File: src/rtl/cpu_pkg.sv
// Shared CPU definitions: instruction width, decode opcodes and the
// decode-to-fetch-queue pop count encoding.
package cpu_pkg;

    localparam int INS_W = 32;

    localparam logic [5:0] OP_RTYPE = 6'b000000;
    localparam logic [5:0] OP_BEQ   = 6'b000100;
    localparam logic [5:0] OP_ADDI  = 6'b001000;
    localparam logic [5:0] OP_JAL   = 6'b000011;
    localparam logic [5:0] OP_LW    = 6'b100011;
    localparam logic [5:0] OP_SW    = 6'b101011;
    localparam logic [5:0] FN_JR    = 6'b001000;

    typedef enum logic [1:0] {
        POP_NONE = 2'd0,
        POP_ONE  = 2'd1,
        POP_TWO  = 2'd2
    } pop_e;

    // Decode may drive 3; it means "as many as possible", i.e. two.
    function automatic logic [1:0] pop_clamp(input logic [1:0] p);
        return (p == 2'd3) ? 2'(POP_TWO) : p;
    endfunction

endpackage

File: src/rtl/fetch_queue_if.sv
// Fetch queue bus: imem pair push side, flush, and the two-entry decode view.
interface fetch_queue_if #(
    parameter int DEPTH = 8,
    parameter int W     = 32
);
    localparam int CW = $clog2(DEPTH) + 1;

    logic          flush;
    logic          push_valid;
    logic [W-1:0]  push_ins0;
    logic [W-1:0]  push_ins1;
    logic [W-1:0]  push_pc;
    logic          push_stall;
    logic [1:0]    pop_cnt;
    logic          out_valid0;
    logic [W-1:0]  out_ins0;
    logic [W-1:0]  out_pc0;
    logic          out_valid1;
    logic [W-1:0]  out_ins1;
    logic [W-1:0]  out_pc1;
    logic [CW-1:0] count;

    modport master (
        output flush, push_valid, push_ins0, push_ins1, push_pc, pop_cnt,
        input  push_stall, out_valid0, out_ins0, out_pc0,
               out_valid1, out_ins1, out_pc1, count
    );

    modport slave (
        input  flush, push_valid, push_ins0, push_ins1, push_pc, pop_cnt,
        output push_stall, out_valid0, out_ins0, out_pc0,
               out_valid1, out_ins1, out_pc1, count
    );

endinterface

File: src/rtl/fetchq_mem.sv
// Fetch queue storage: DEPTH x {ins,pc}, two writes to consecutive
// addresses and two reads (addr, addr+1), both wrapping. No reset.
module fetchq_mem #(
    parameter int DEPTH = 8,
    parameter int W     = 32,
    parameter int AW    = $clog2(DEPTH)
) (
    input  logic            clk,
    input  logic            we,
    input  logic [AW-1:0]   waddr,
    input  logic [2*W-1:0]  wdata0,
    input  logic [2*W-1:0]  wdata1,
    input  logic [AW-1:0]   raddr,
    output logic [2*W-1:0]  rdata0,
    output logic [2*W-1:0]  rdata1
);

    logic [DEPTH-1:0][2*W-1:0] mem;
    logic [AW-1:0]             waddr1;
    logic [AW-1:0]             raddr1;

    assign waddr1 = waddr + 1'b1;
    assign raddr1 = raddr + 1'b1;

    always_ff @(posedge clk) begin
        if (we) begin
            mem[waddr]  <= wdata0;
            mem[waddr1] <= wdata1;
        end
    end

    assign rdata0 = mem[raddr];
    assign rdata1 = mem[raddr1];

endmodule

File: src/rtl/fetch_queue.sv
// Dual-issue instruction fetch queue with FWFT two-entry head view.
// Optional FETCHQ_PERF_EN adds saturating stall/flush performance counters.
module fetch_queue
    import cpu_pkg::*;
#(
    parameter int DEPTH = 8,
    parameter int W     = INS_W
) (
    input  logic         clk,
    input  logic         rst_n,
`ifdef FETCHQ_PERF_EN
    output logic [31:0]  perf_stall_cycles,
    output logic [31:0]  perf_flushes,
`endif
    fetch_queue_if.slave fq
);

    localparam int AW = $clog2(DEPTH);
    localparam int CW = AW + 1;

    logic [AW-1:0]  rd_ptr, wr_ptr;
    logic [CW-1:0]  count_q, count_nxt;
    logic [CW-1:0]  pop_req, eff_pop, push_add;
    logic           stall, acc, over_pop;
    logic [2*W-1:0] rdata0, rdata1;

    // Stall looks only at registered occupancy: no decode-to-PC comb path.
    assign stall    = count_q > CW'(DEPTH - 2);
    assign acc      = fq.push_valid & ~stall;
    assign pop_req  = CW'(pop_clamp(fq.pop_cnt));
    assign over_pop = pop_req > count_q;
    assign eff_pop  = over_pop ? count_q : pop_req;
    assign push_add = acc ? CW'(2) : '0;
    assign count_nxt = count_q + push_add - eff_pop;

    always_ff @(posedge clk or negedge rst_n) begin
        if (!rst_n) begin
            rd_ptr  <= '0;
            wr_ptr  <= '0;
            count_q <= '0;
        end else if (fq.flush) begin
            rd_ptr  <= '0;
            wr_ptr  <= '0;
            count_q <= '0;
        end else begin
            rd_ptr  <= rd_ptr + eff_pop[AW-1:0];
            wr_ptr  <= wr_ptr + push_add[AW-1:0];
            count_q <= count_nxt;
        end
    end

    fetchq_mem #(.DEPTH(DEPTH), .W(W)) u_mem (
        .clk    (clk),
        .we     (acc & ~fq.flush),
        .waddr  (wr_ptr),
        .wdata0 ({fq.push_ins0, fq.push_pc}),
        .wdata1 ({fq.push_ins1, fq.push_pc + W'(1)}),
        .raddr  (rd_ptr),
        .rdata0 (rdata0),
        .rdata1 (rdata1)
    );

    assign fq.push_stall = stall;
    assign fq.count      = count_q;
    assign fq.out_valid0 = count_q != '0;
    assign fq.out_valid1 = count_q >= CW'(2);
    assign fq.out_ins0   = fq.out_valid0 ? rdata0[2*W-1:W] : '0;
    assign fq.out_pc0    = fq.out_valid0 ? rdata0[W-1:0]   : '0;
    assign fq.out_ins1   = fq.out_valid1 ? rdata1[2*W-1:W] : '0;
    assign fq.out_pc1    = fq.out_valid1 ? rdata1[W-1:0]   : '0;

`ifdef FETCHQ_PERF_EN
    always_ff @(posedge clk or negedge rst_n) begin
        if (!rst_n) begin
            perf_stall_cycles <= '0;
            perf_flushes      <= '0;
        end else begin
            if (fq.push_valid && stall && !(&perf_stall_cycles))
                perf_stall_cycles <= perf_stall_cycles + 32'd1;
            if (fq.flush && !(&perf_flushes))
                perf_flushes <= perf_flushes + 32'd1;
        end
    end
`endif

`ifndef SYNTHESIS
    always @(posedge clk) begin
        if (rst_n && !fq.flush && over_pop)
            $display("fetch_queue warning: over-pop, pop_cnt=%0d count=%0d", fq.pop_cnt, count_q);
    end
`endif

endmodule

File: src/flat_wrapper.sv
// flat-port wrapper written by rule: the top's interface ports become plain ports
module fetch_queue_flat import cpu_pkg::*;
#(
    parameter int DEPTH = 8,
    parameter int W     = INS_W
)
  (clk, rst_n, fq_flush, fq_push_valid, fq_push_ins0, fq_push_ins1, fq_push_pc, fq_pop_cnt, fq_push_stall, fq_out_valid0, fq_out_ins0, fq_out_pc0, fq_out_valid1, fq_out_ins1, fq_out_pc1, fq_count);
  fetch_queue_if #(.DEPTH(DEPTH), .W(W)) fq_i ();
  input  logic clk;
  input  logic rst_n;
  input wire logic [$bits(fq_i.flush)-1:0] fq_flush;
  input wire logic [$bits(fq_i.push_valid)-1:0] fq_push_valid;
  input wire logic [$bits(fq_i.push_ins0)-1:0] fq_push_ins0;
  input wire logic [$bits(fq_i.push_ins1)-1:0] fq_push_ins1;
  input wire logic [$bits(fq_i.push_pc)-1:0] fq_push_pc;
  input wire logic [$bits(fq_i.pop_cnt)-1:0] fq_pop_cnt;
  output wire logic [$bits(fq_i.push_stall)-1:0] fq_push_stall;
  output wire logic [$bits(fq_i.out_valid0)-1:0] fq_out_valid0;
  output wire logic [$bits(fq_i.out_ins0)-1:0] fq_out_ins0;
  output wire logic [$bits(fq_i.out_pc0)-1:0] fq_out_pc0;
  output wire logic [$bits(fq_i.out_valid1)-1:0] fq_out_valid1;
  output wire logic [$bits(fq_i.out_ins1)-1:0] fq_out_ins1;
  output wire logic [$bits(fq_i.out_pc1)-1:0] fq_out_pc1;
  output wire logic [$bits(fq_i.count)-1:0] fq_count;
  assign fq_i.flush = fq_flush;
  assign fq_i.push_valid = fq_push_valid;
  assign fq_i.push_ins0 = fq_push_ins0;
  assign fq_i.push_ins1 = fq_push_ins1;
  assign fq_i.push_pc = fq_push_pc;
  assign fq_i.pop_cnt = fq_pop_cnt;
  assign fq_push_stall = fq_i.push_stall;
  assign fq_out_valid0 = fq_i.out_valid0;
  assign fq_out_ins0 = fq_i.out_ins0;
  assign fq_out_pc0 = fq_i.out_pc0;
  assign fq_out_valid1 = fq_i.out_valid1;
  assign fq_out_ins1 = fq_i.out_ins1;
  assign fq_out_pc1 = fq_i.out_pc1;
  assign fq_count = fq_i.count;
  fetch_queue #(.DEPTH(DEPTH), .W(W)) u_core (.clk(clk), .rst_n(rst_n), .fq(fq_i));
endmodule
File: config.mk
export PLATFORM = ihp-sg13g2
export DESIGN_NAME = fetch_queue_flat
export DESIGN_NICKNAME = d
export VERILOG_FILES = /design/src/rtl/cpu_pkg.sv /design/src/rtl/fetch_queue_if.sv /design/src/rtl/fetchq_mem.sv /design/src/rtl/fetch_queue.sv /design/src/flat_wrapper.sv
export SDC_FILE = /design/constraint.sdc
export NUM_CORES = 1
export LEC_CHECK = 0
export BUFFER_PORTS_ARGS = -buffer_cell sg13g2_buf_1
export CAP_MARGIN = 20
export CORE_MARGIN = 35
export CORE_UTILIZATION = 62
export DETAILED_ROUTE_END_ITERATION = 7
export GPL_TIMING_DRIVEN = 0
export PLACE_DENSITY = 0.84
export SETUP_SLACK_MARGIN = 0.15
export SYNTH_ARGS = -nofsm -noshare
export SYNTH_HDL_FRONTEND = slang
export SYNTH_HIERARCHICAL = 1
export SYNTH_SLANG_ARGS = --single-unit
File: constraint.sdc
create_clock -name clk -period 4.5 [get_ports clk]
set_input_delay 0.675 -clock clk [delete_from_list [all_inputs] [get_ports clk]]
set_output_delay 0.675 -clock clk [all_outputs]
set_load 0.1 [all_outputs]
# Yosys cells after proc, flatten, opt, wreduce, memory -nomap -nowiden
# Cells that the tools add are included.
[totals] register_bits=522 inputBits=102 out_inout_bits=135 wordCells=55
[classes] n_addsub=7 order_cmp=9 n_eq_ne=1 mux=20 bitwise=4 n_reduce_logical=3
[op_table] op="$bwmux W512" n=2
[op_table] op="$bmux W64 S3" n=2
[op_table] op="$demux W64 S3" n=2
[op_table] op="$mux W64" n=4
[op_table] op="$mux W32" n=4
[op_table] op="$add A32 B1 Y32 const B" n=1
[op_table] op="$lt A3 B4 Y1 const B" n=4
[op_table] op="$mux W4" n=2
[op_table] op="$add A3 B1 Y3 const B" n=2
[op_table] op="$add A3 B3 Y3" n=2
[op_table] op="$ge A3 B1 Y1 const B" n=2
[op_table] op="$mux W3" n=2
[op_table] op="$add A4 B4 Y4" n=1
[op_table] op="$ge A4 B2 Y1 const B" n=1
[op_table] op="$gt A2 B4 Y1" n=1
[op_table] op="$gt A4 B3 Y1 const B" n=1
[op_table] op="$mux W2" n=2
[op_table] op="$reduce_bool A4 Y1" n=1
[op_table] op="$sub A4 B4 Y4" n=1
[op_table] op="$and A1 B1 Y1" n=2
[op_table] op="$eq A2 B2 Y1 const B" n=1
[op_table] op="$logic_and A1 B1 Y1" n=2
[op_table] op="$not A1 Y1" n=2

# Logic depth before layout (Yosys ltp)
# Gate-level depths: netlist (run 1).
[logic_depth] depth_word=7 depth_mapped=12 ltp_nobuf=9

# Modules after synthesis
# The synthesis (run 1) kept the hierarchy.
[by_module_without_submodules] mod="fetchq_mem" n_inst=1 cells_each=3369 area_each_um2=58183.2 seq_area_each_um2=25082.3
[by_module_without_submodules] mod="fetch_queue" n_inst=1 cells_each=313 area_each_um2=3354.8 seq_area_each_um2=440.9

# Least setup slack after synthesis (run 1)
# No wires, ideal clock.
[synth_path] path_type="reg2out" startpoint="reg u_core.count_q[2] (netlist: u_core/fq.count[2])" endpoint="out fq_out_pc1[22]" arrival_ps=1741 t_required_ps=3825 path_slack_ps=2084 path_stages_with_launch=6 path_buffers=2 path_cell_list="dfrbpq_1 buf_1 nor3_1 inv_1 buf_1 and2_1"
[synth_via] elab_chain_cells=2
[synth_rtl] item="start, declared" line="fetch_queue.sv:22" source="logic [CW-1:0] count_q, count_nxt;"
[synth_rtl] item="start signal, assigned" line="fetch_queue.sv:48" source="count_q <= count_nxt;"
[synth_rtl] item="$ge A4 B2 Y1" line="fetch_queue.sv:66" source="assign fq.out_valid1 = count_q >= CW'(2);"
[synth_rtl] item="named net fq_out_valid1" line="flat_wrapper.sv:21" source="output wire logic [$bits(fq_i.out_valid1)-1:0] fq_out_valid1;"
[synth_rtl] item="$mux W32" line="fetch_queue.sv:70" source="assign fq.out_pc1 = fq.out_valid1 ? rdata1[W-1:0] : '0;"
[synth_rtl] item="end, declared" line="flat_wrapper.sv:23" source="output wire logic [$bits(fq_i.out_pc1)-1:0] fq_out_pc1;"
# The timed path passes the listed nets, and every way through them passes these cells.

# Worst setup path in the final report (run 1)
[layout_path] startpoint="reg u_core.rd_ptr[2]" endpoint="out fq_out_pc1[2]"
[layout_via] elab_chain_cells=4
[layout_rtl] item="start, declared" line="fetch_queue.sv:21" source="logic [AW-1:0] rd_ptr, wr_ptr;"
[layout_rtl] item="start signal, assigned" line="fetch_queue.sv:46" source="rd_ptr <= rd_ptr + eff_pop[AW-1:0];"
[layout_rtl] item="$add A3 B1 Y3" line="fetchq_mem.sv:23" source="assign raddr1 = raddr + 1'b1;"
[layout_rtl] item="$bmux W64 S3" line="fetchq_mem.sv:33" source="assign rdata1 = mem[raddr1];"
[layout_rtl] item="$mux W64 (not written as such)" line="fetchq_mem.sv:33"
[layout_rtl] item="named net u_core.rdata1[2]" line="fetch_queue.sv:25" source="logic [2*W-1:0] rdata0, rdata1;"
[layout_rtl] item="$mux W32" line="fetch_queue.sv:70"
# The timed path passes the listed nets, and every way through them passes these cells. The select of a mux whose other input is x is not followed.

==> flow_summary.ini, run 1 <==
[timing]
final_max_slew_viol_count = 0
setup_tns_ns = 0
drv_fanout = 1
min_period_ns = 4.130
hold_viol_final = 0
rsz0062_at_grt = no
fin_skew_ns = 0.007527
setup_viol = 0
timing.fmax_mhz = 242.2
period_share = 0.9177
worst_pin_slew_ns = 0.6632
max_slew_margin = 0.7355

[detailed_routing]
drtAntennaViolNets = 0
wl_metal4_um = 32750
wl_metal3_um = 90150
viasPerCell = 7.432
route.detailed.drc = 2
drtPass1Iterations = 8
vias = 35180
drt_iter0_drc = 4279
routedWlPerCell_um = 43.91
routed_wl_um = 207800
metal2_length_um = 80660

[critical_path]
r2r_slack_ns = 1.90
arrival_ns = 3.45
endpoint_kind = output port
path_max_fanout = 8
crit_type = flip-flop to output port
start_kind = flip-flop
worstPathRequired_ns = 3.83

[pwr]
vdd_ir_drop_max_mv = 13.42
p_leak_nw = 2079
powerDensity_nw_per_um2 = 324.2

[placement]
gp_congestion = 0.5325
io_buffers = 172
dp_hpwl_um = 157900
placedCellCount = 4634

[clock_tree]
cts_sinks = 521
clockBufferDepth = 3
cts_resized = 0
h-tree-depth = 4
cts_made_buffers = 83
holdBufCountCts = 0
clock-root-buffer = buf_16
clk_pin_slew_ns = 0.02
cts_setup_buffers = 0
cts_tree = done
clk_latency_ns = 0.35

[logic_synthesis]
yosys_warnings = 5
synth.distinct_cells = 36
syn_avg_cell_area_um2 = 16.72
synthesis.area_um2 = 61560
synth_xor_area_frac = 0.008963
seq_area_frac_synth = 0.4148
yosys.area_share.simple = 0.1197
synth_compound_area_frac = 0.1888
synth_comb_area_leader = compound AO/OA/AOI/OAI gates
synthMuxAreaShare = 0.1553
ys_ff_latch = 521
netlist_instances = 3682

[floorplanning]
start_util = 0.6307
die_area_um2 = 148300
num_io_pins = 237
taps = 0
rows = 82
die_y_um = 385.1
core_um2 = 97600
die_x_um = 385.1

[global_routing]
antenna_found_initial = 0
grt_usage = 0.1748
grt_pass1_wl_um = 286300
grt_max_degree = 17
grt_pass1_vias = 32450
grt_overflow = 0

[run]
cap_violations = 0

[finish]
layout_commonest_cell = buf_1
area_delta_synth_final_pct = 18.45
post-route-util = 0.7471
final_cell_mix = buf_1 (549), dfrbpq_1 (521), tiehi (512)
final_cells = 4733
antenna_cells = 0
layout-drive-gt1-share = 0.1008
nets = 4821

[run_status]
failed_checks = design-rule violations, max-fanout violations
status = finished, violations left

[min_path]
min_path_type = flip-flop to flip-flop
[critical path, stage by stage (launching register included)]
cell      delay [ns]
dfrbpq_1        0.22
buf_2           0.14
buf_8           0.10
buf_1           0.36
buf_4           0.28
buf_1           0.47
buf_2           0.29
buf_1           0.48
mux4_1          0.28
and2_1          0.12
buf_1           0.35
[power by group]
part           internal, mW  switching (mW)
sequential             8.28           0.665
clock                  3.16            1.58
combinational          3.48            6.47
total                  14.9            8.72
[worst paths after layout]
| path | start | end | cells past startpoint |
|---|---|---|---|
| worst max-delay path | u_core/rd_ptr[2] | fq_out_pc1[2] | 10 |
| worst min-delay path | u_core/u_mem/mem[466] | u_core/u_mem/mem[466] | 2 |
| worst max register to register | u_core/fq.count[1] | u_core/u_mem/mem[372] | 15 |
| worst min register to register | u_core/u_mem/mem[466] | u_core/u_mem/mem[466] | 2 |
| max in group asynchronous | rst_n | u_core/rd_ptr[2] | 2 |
| min in group asynchronous | rst_n | u_core/rd_ptr[0] | 1 |
[registers in the layout, indices dropped and copies added, names as in the netlist]
| register | cells |
|---|---|
| u_core/u_mem/mem | 512 |
| u_core/fq.count | 4 |
| u_core/rd_ptr | 3 |
| u_core/wr_ptr | 2 |
[final cells by class]
cell class                      count  area [µm²]
Fill cell                        4159       24680
Timing Repair Buffer              441        3201
Clock inverter                      1       5.443
Inverter                          204        1114
Tie cell                          513        3723
Sequential cell                   521       25520
Clock buffer                       98        4445
Multi-Input combinational cell   2479       29110
Buffer                            476        5790
[cells in the mapped netlist]
| cell | instances | share of area |
|---|---|---|
| and4_1 | 2 | 0.00047 |
| a21o_1 | 68 | 0.014 |
| nand2b_1 | 6 | 0.00088 |
| nor2_1 | 314 | 0.037 |
| nor3_2 | 2 | 0.00053 |
| xnor2_1 | 27 | 0.0064 |
| nand2_1 | 256 | 0.030 |
| nand3b_1 | 3 | 0.00062 |
| buf_1 | 108 | 0.013 |
| and2_1 | 134 | 0.020 |
| a21oi_1 | 250 | 0.037 |
| mux4_1 | 148 | 0.092 |
| inv_1 | 202 | 0.018 |
| buf_8 | 77 | 0.030 |
| nand4_1 | 11 | 0.0019 |
| dfrbpq_1 | 521 | 0.41 |
| and3_1 | 5 | 0.0010 |
| buf_4 | 101 | 0.024 |
| nor4_2 | 1 | 0.00035 |
| xor2_1 | 11 | 0.0026 |
| nor4_1 | 2 | 0.00035 |
| tiehi | 1 | 0.00012 |
| or4_1 | 1 | 0.00024 |
| buf_2 | 190 | 0.028 |
| nor2_2 | 5 | 0.00088 |
| nand2b_2 | 1 | 0.00024 |
| a221oi_1 | 1 | 0.00024 |
| mux2_1 | 216 | 0.064 |
| tielo | 1 | 0.00012 |
| inv_2 | 2 | 0.00024 |
| or2_1 | 3 | 0.00044 |
| nor2b_1 | 81 | 0.012 |
| nand3_1 | 15 | 0.0022 |
| nor3_1 | 72 | 0.011 |
| a22oi_1 | 459 | 0.081 |
| o21ai_1 | 385 | 0.057 |
[cells by family (layout without fill, tap and decap cells)]
logic type / count (synthesis) / in the layout
AO/OA/AOI/OAI: 1163 / 1163
XOR/XNOR: 38 / 38
other: 2 / 513
multiplexers: 364 / 364
buffers and inverters: 680 / 1220
AND/OR/NAND/NOR: 914 / 914
flip-flops: 521 / 521
[per-stage QoR]
step                      power, mW  setup slack [ns]  hold slack, ns  area (µm²)
after floorplan               15.85             2.084          0.2622       65260
after global placement        17.99             1.470          0.2708       66510
after detailed placement      18.58            0.8139          0.2762       68460
after CTS                     23.30            0.4169          0.2829       72920
after global routing          24.21            0.3012          0.2914       72920
final                         23.64            0.3704          0.2804       72920
[routing by layer]
layer   share of wire  GRT usage  vias to the layer above
Metal4           0.16    0.04201                      352
Metal2           0.39     0.3821                    16280
Metal1              -          -                    15170
Metal5          0.021   0.006459                        -
Metal3           0.43     0.2810                     3369
Note: power is estimated with default switching activity, not from simulation.
==> run 2: changes to the inputs <==
--- a/config.mk
+++ b/config.mk
@@ -8,10 +8,12 @@
 export BUFFER_PORTS_ARGS = -buffer_cell sg13g2_buf_1
 export CAP_MARGIN = 20
 export CORE_MARGIN = 35
-export CORE_UTILIZATION = 62
+export CORE_UTILIZATION = 66
 export DETAILED_ROUTE_END_ITERATION = 7
 export GPL_TIMING_DRIVEN = 0
-export PLACE_DENSITY = 0.84
+export MAX_ROUTING_LAYER = Metal4
+export PLACE_DENSITY = 0.89
+export REMOVE_ABC_BUFFERS = 1
 export SETUP_SLACK_MARGIN = 0.15
 export SYNTH_ARGS = -nofsm -noshare
 export SYNTH_HDL_FRONTEND = slang
==> run 2 against run 1 <==
  * The run ends with max-fanout violations, max-slew violations unresolved
  * Setup slack gained 0.067 ns
  * Design area shrank 5.3%
  * Via count shrank 4.2%
  * Clock power is essentially flat
  * Die area shrank 5.0%
  * Maximum frequency grew 1.6%
  * Combinational power shrank 8.5%
  * Hold slack gained 0.0036 ns
  * Critical path type unchanged
  * Largest cell class unchanged
==> flow_summary.ini, run 2 (same netlist as run 1, synthesis figures left out) <==
[run_status]
status = finished, violations left
failed_checks = max-fanout violations, max-slew violations

[run]
cap_violations = 0

[clock_tree]
clk_latency_ns = 0.33
cts_sinks = 521
cts_made_buffers = 83
clock-root-buffer = buf_16
cts_resized = 0
cts_tree = done
clk_pin_slew_ns = 0.02
h-tree-depth = 4
clockBufferDepth = 3

[detailed_routing]
vias = 33710
drtPass1Iterations = 5
routed_wl_um = 178600
routedWlPerCell_um = 39.46
drtAntennaViolNets = 0
drt_iter0_drc = 3649
route.detailed.drc = 0
viasPerCell = 7.447

[min_path]
worst_hold_path.num_cells = 2
min_from = u_core/u_mem/mem[375]
min_path_type = flip-flop to flip-flop
min_to = u_core/u_mem/mem[375]

[global_routing]
grt_pass1_vias = 31170
grt_overflow = 0
antenna_found_initial = 0
grt_pass1_wl_um = 257500
grt_usage = 0.2161
grt_max_degree = 130

[critical_path]
path_max_fanout = 8
crit_type = flip-flop to output port
start_kind = flip-flop
r2r_slack_ns = 1.14
r2r_start = u_core/fq.count[0]
worstPathRequired_ns = 3.83
endpoint_kind = output port
reg2reg_to = u_core/u_mem/mem[435]
rr_worst_depth = 16
arrival_ns = 3.39

[floorplanning]
die_x_um = 375.4
start_util = 0.6668
core_um2 = 92320
taps = 0
num_io_pins = 237
die_y_um = 375.4
rows = 80
die_area_um2 = 140900

[timing]
worst_pin_slew_ns = 6.779
drv_fanout = 1
hold_viol_final = 0
timing.fmax_mhz = 246.1
fin_skew_ns = 0.01007
final_max_slew_viol_count = 519
rsz0062_at_grt = no
hold_ws_ns = 0.2840
setup_viol = 0
max_slew_margin = -1.704
min_period_ns = 4.063
fin_ws_ns = 0.4371
period_share = 0.9029

[pwr]
switching_share = 0.3569
p_seq_frac = 0.393
p_int_mw = 14.64
switching_power_mw = 8.126
powerDensity_nw_per_um2 = 329.6
p_leak_nw = 1930
clkPwrFrac = 0.208
vdd_ir_drop_max_mv = 17.10
p_comb_frac = 0.400

[finish]
nets = 4613
area_delta_synth_final_pct = 12.22
top_register = u_core/u_mem/mem
layout_commonest_cell = buf_1
stdcell_area_um2 = 69080
post-route-util = 0.7483
final_cell_mix = buf_1 (708), dfrbpq_1 (521), tiehi (512)
final_cells = 4526
largest_reg_flops = 512
layout-drive-gt1-share = 0.02431

[placement]
post-place-ws_ns = 0.6051
dp_hpwl_um = 121500
io_buffers = 236
placedCellCount = 4424
gp_congestion = 0.6615
post_dp_cell_area_um2 = 64610
run 2: cell types whose count changed in the layout (fill, tap and decap cells not counted):
cell       change
buf_2        -189
buf_1        +159
buf_4        -101
buf_8         -77
antennanp      +1
run 2: cell type report:
class / count / area, µm²
fillers: 3761 / 23240
clock inverters: 1 / 5.443
repair buffers: 709 / 5147
multi-input cells: 2479 / 29110
flip-flops and latches: 521 / 25520
tie cells: 513 / 3723
clock buffers: 98 / 4445
inverters: 204 / 1114
diodes: 1 / 5.443
run 2: power by group through the flow:
stage	registers [mW]	logic, mW	clock network [mW]
2_1_floorplan	9.11	8.41	0
3_3_place_gp	9.28	9.88	0
3_5_place_dp	8.92	8.74	0
4_1_cts	8.90	8.87	4.68
5_1_grt	9.02	9.54	4.85
6_report	8.94	9.10	4.73
run 2: critical path: stages (launching register included):
cell	delay, ns
dfrbpq_1	0.28
buf_1	0.23
buf_1	0.23
buf_1	0.42
xor2_1	0.19
buf_2	0.12
buf_1	0.16
buf_1	0.44
buf_1	0.33
mux2_1	0.21
and2_1	0.10
buf_1	0.34
run 2: how the worst max path moves through the flow:
stage | from | endpoint | slack (ns) | cells past startpoint
6_report | u_core/rd_ptr[2] | fq_out_pc1[24] | 0.44 | 11
5_1_grt | u_core/rd_ptr[2] | fq_out_pc1[24] | 0.27 | 11
4_1_cts | u_core/rd_ptr[2] | fq_out_ins1[20] | 0.18 | 10
3_5_place_dp | u_core/rd_ptr[2] | fq_out_ins1[20] | 0.61 | 10
3_3_place_gp | fq_push_valid | u_core/u_mem/mem[461] | -12.00 | 6
2_1_floorplan | u_core/rd_ptr[1] | fq_out_pc1[0] | -4.99 | 4
run 2: metal layers:
metal   vias up  wire length (µm)  GRT usage
Metal1    14760                 -          -
Metal2    15720             76390     0.3732
Metal3     3229             78020     0.2424
Metal4        0             24180    0.02627
Metal5        -                 0          -
run 2: stage by stage:
step,setup TNS (ns),power [mW]
6_report,0,22.77
5_1_grt,0,23.42
4_1_cts,0,22.45
3_5_place_dp,0,17.66
3_3_place_gp,-4380.31,19.17
2_1_floorplan,-1075.65,17.52
run 2: timing repair:
action | CTS | global route
hold buffers | 0 | 0
setup buffers | 0 | 2
setup endpoints to repair | 0 | 10
==> run 3: changes to the inputs <==
--- a/config.mk
+++ b/config.mk
@@ -8,11 +8,12 @@
 export BUFFER_PORTS_ARGS = -buffer_cell sg13g2_buf_1
 export CAP_MARGIN = 20
 export CORE_MARGIN = 35
-export CORE_UTILIZATION = 66
+export CORE_UTILIZATION = 67
+export CTS_BUF_LIST = sg13g2_buf_4
 export DETAILED_ROUTE_END_ITERATION = 7
 export GPL_TIMING_DRIVEN = 0
 export MAX_ROUTING_LAYER = Metal4
-export PLACE_DENSITY = 0.89
+export PLACE_DENSITY = 0.9
 export REMOVE_ABC_BUFFERS = 1
 export SETUP_SLACK_MARGIN = 0.15
 export SYNTH_ARGS = -nofsm -noshare
==> run 3 against run 2 <==
  * The flow still finishes with violations (max-fanout violations, max-slew violations)
  * Clock power is 54% lower
  * Count of clock-buffer cells in the layout grew 15
  * First-iteration DRC count is 13% lower
  * Design area shrank 3.7%
  * Critical path depth unchanged
  * Sequential cell count did not move
  * Non-clock buffer count decreased by 3
  * Critical endpoint is now fq_out_pc1[22]
==> flow_summary.ini, run 3 (same netlist as run 1, synthesis figures left out) <==
[run_status]
status = finished, violations left
failed_checks = max-fanout violations, max-slew violations

[global_routing]
grt_overflow = 0
grt_max_degree = 130
antenna_found_initial = 0
grt_usage = 0.2103
grt_pass1_vias = 30730
grt_pass1_wl_um = 245300

[timing]
final_max_slew_viol_count = 519
worst_pin_slew_ns = 6.788
timing.fmax_mhz = 239.4
fin_skew_ns = 0.02164
drv_fanout = 1
period_share = 0.9282
max_slew_margin = -1.707
rsz0062_at_grt = no
setup_tns_ns = 0
setup_viol = 0
hold_viol_final = 0
min_period_ns = 4.177

[clock_tree]
cts_sinks = 521
clk_latency_ns = 0.55
clk_pin_slew_ns = 0.05
clock-root-buffer = buf_4
clockBufferDepth = 3
cts_setup_buffers = 0
cts_tree = done
h-tree-depth = 4
cts_made_buffers = 111

[critical_path]
cpMostUsedCell = buf_1
critPathBufInv = 7
endpoint_kind = output port
critPathSlowestCell = buf_1
path_max_fanout = 8
worst-path-stages = 11
r2r_slack_ns = 1.02
crit_type = flip-flop to output port
r2r_start = u_core/fq.count[3]
critical-path-top-delay-family = buffers and inverters
cp_cell_sequence = buf_1 -> buf_1 -> buf_1 -> buf_1 -> nand2_1 -> xor2_1 -> buf_1 -> buf_2 -> mux4_1 -> and2_1 -> buf_1
cp_slowest_stage_delay_ns = 0.49
reg2reg_to = u_core/u_mem/mem[419]
startpoint = u_core/rd_ptr[1]
arrival_ns = 3.50
critPathCapture = fq_out_pc1[22]
rr_worst_depth = 15
worstPathRequired_ns = 3.83
start_kind = flip-flop

[floorplanning]
taps = 0
die_y_um = 373.1
core_um2 = 90450
num_io_pins = 237
rows = 79
start_util = 0.6806
die_area_um2 = 139200
die_x_um = 373.1

[detailed_routing]
routed_wl_um = 169600
viasPerCell = 7.134
vias = 32730
route.detailed.drc = 0
drtPass1Iterations = 5
drtAntennaViolNets = 0
routedWlPerCell_um = 36.97
drt_iter0_drc = 3176

[min_path]
min_from = u_core/u_mem/mem[509]
worst_hold_path.num_cells = 2
min_path_type = flip-flop to flip-flop

[finish]
top_register = u_core/u_mem/mem
final_cell_mix = buf_1 (703), dfrbpq_1 (521), tiehi (512)
layout_commonest_cell = buf_1
antenna_cells = 0
largest_reg_flops = 512
area_delta_synth_final_pct = 8.118
layout-drive-gt1-share = 0.03073
nets = 4638

[pwr]
powerDensity_nw_per_um2 = 301.1
vdd_ir_drop_max_mv = 7.876
p_leak_nw = 1854
finalPower_mw = 20.04

[placement]
gp_congestion = 0.6640
dp_hpwl_um = 120500
io_buffers = 236

[run]
cap_violations = 0
==> run 3: cell count changes in the layout (fill, tap and decap cells not counted) <==
cell       before  now
buf_1         708  703
buf_16         98    0
inv_1         203  240
buf_4           0  113
inv_2           2   16
antennanp       1    0
buf_2           1    3
==> run 3: worst register-to-register path: stages, from the launching register on <==
cell      delay (ns)
dfrbpq_1        0.23
nor2b_1         0.21
nand2_1         0.23
nor2_1          0.17
buf_1           0.24
buf_1           0.29
buf_1           0.28
buf_1           0.27
nand2_1         0.15
nor2_2          0.16
buf_1           0.24
buf_1           0.23
buf_1           0.23
buf_1           0.26
nor2_1          0.08
a21oi_1         0.08
==> run 3: final cells by class <==
class,instances,area (µm²)
Multi-Input combinational cell,2479,29110
Clock inverter,52,308.4
Fill cell,3936,23890
Tie cell,513,3723
Sequential cell,521,25520
Timing Repair Buffer,706,5129
Inverter,204,1114
Clock buffer,113,1640
==> run 3: timing repair <==
action                     in CTS  in global routing
gates resized for setup         0                  3
setup endpoints to repair       0                 16
hold buffers                    0                  0
==> run 3: power by group <==
part / switching, mW / total (mW) / internal (mW)
registers: 0.630 / 8.87 / 8.24
clock network: 1.23 / 2.19 / 0.962
logic: 5.77 / 8.98 / 3.21
total: 7.63 / 20.0 / 12.4
==> run 3: through the flow <==
step           utilization  instances  area (µm²)  setup slack (ns)  hold WS, ns
3_5_place_dp        0.7142       4423       64600            0.6929       0.2757
6_report            0.7358       4588       66550            0.3231       0.2867
2_1_floorplan            -       3717       59470            -4.987       0.2622
3_3_place_gp        0.6765       3953       61190            -12.38       0.2704
5_1_grt             0.7358       4588       66550            0.2235       0.2205
4_1_cts             0.7358       4588       66550            0.1890       0.2597
==> run 3: how the worst min path moves through the flow <==
stage	to	slack, ns
2_1_floorplan	u_core/u_mem/mem[195]	0.26
3_3_place_gp	u_core/u_mem/mem[326]	0.27
3_5_place_dp	u_core/u_mem/mem[509]	0.28
4_1_cts	u_core/fq.count[0]	0.26
5_1_grt	u_core/rd_ptr[0]	0.22
6_report	u_core/u_mem/mem[509]	0.29
==> run 3: per-layer routing <==
| metal | vias to the layer above | wire, µm | track usage |
|---|---|---|---|
| Metal3 | 2663 | 76610 | 0.2472 |
| Metal4 | 0 | 19800 | 0.01719 |
| Metal5 | - | 0 | - |
| Metal2 | 15230 | 73230 | 0.3576 |
| Metal1 | 14850 | - | - |
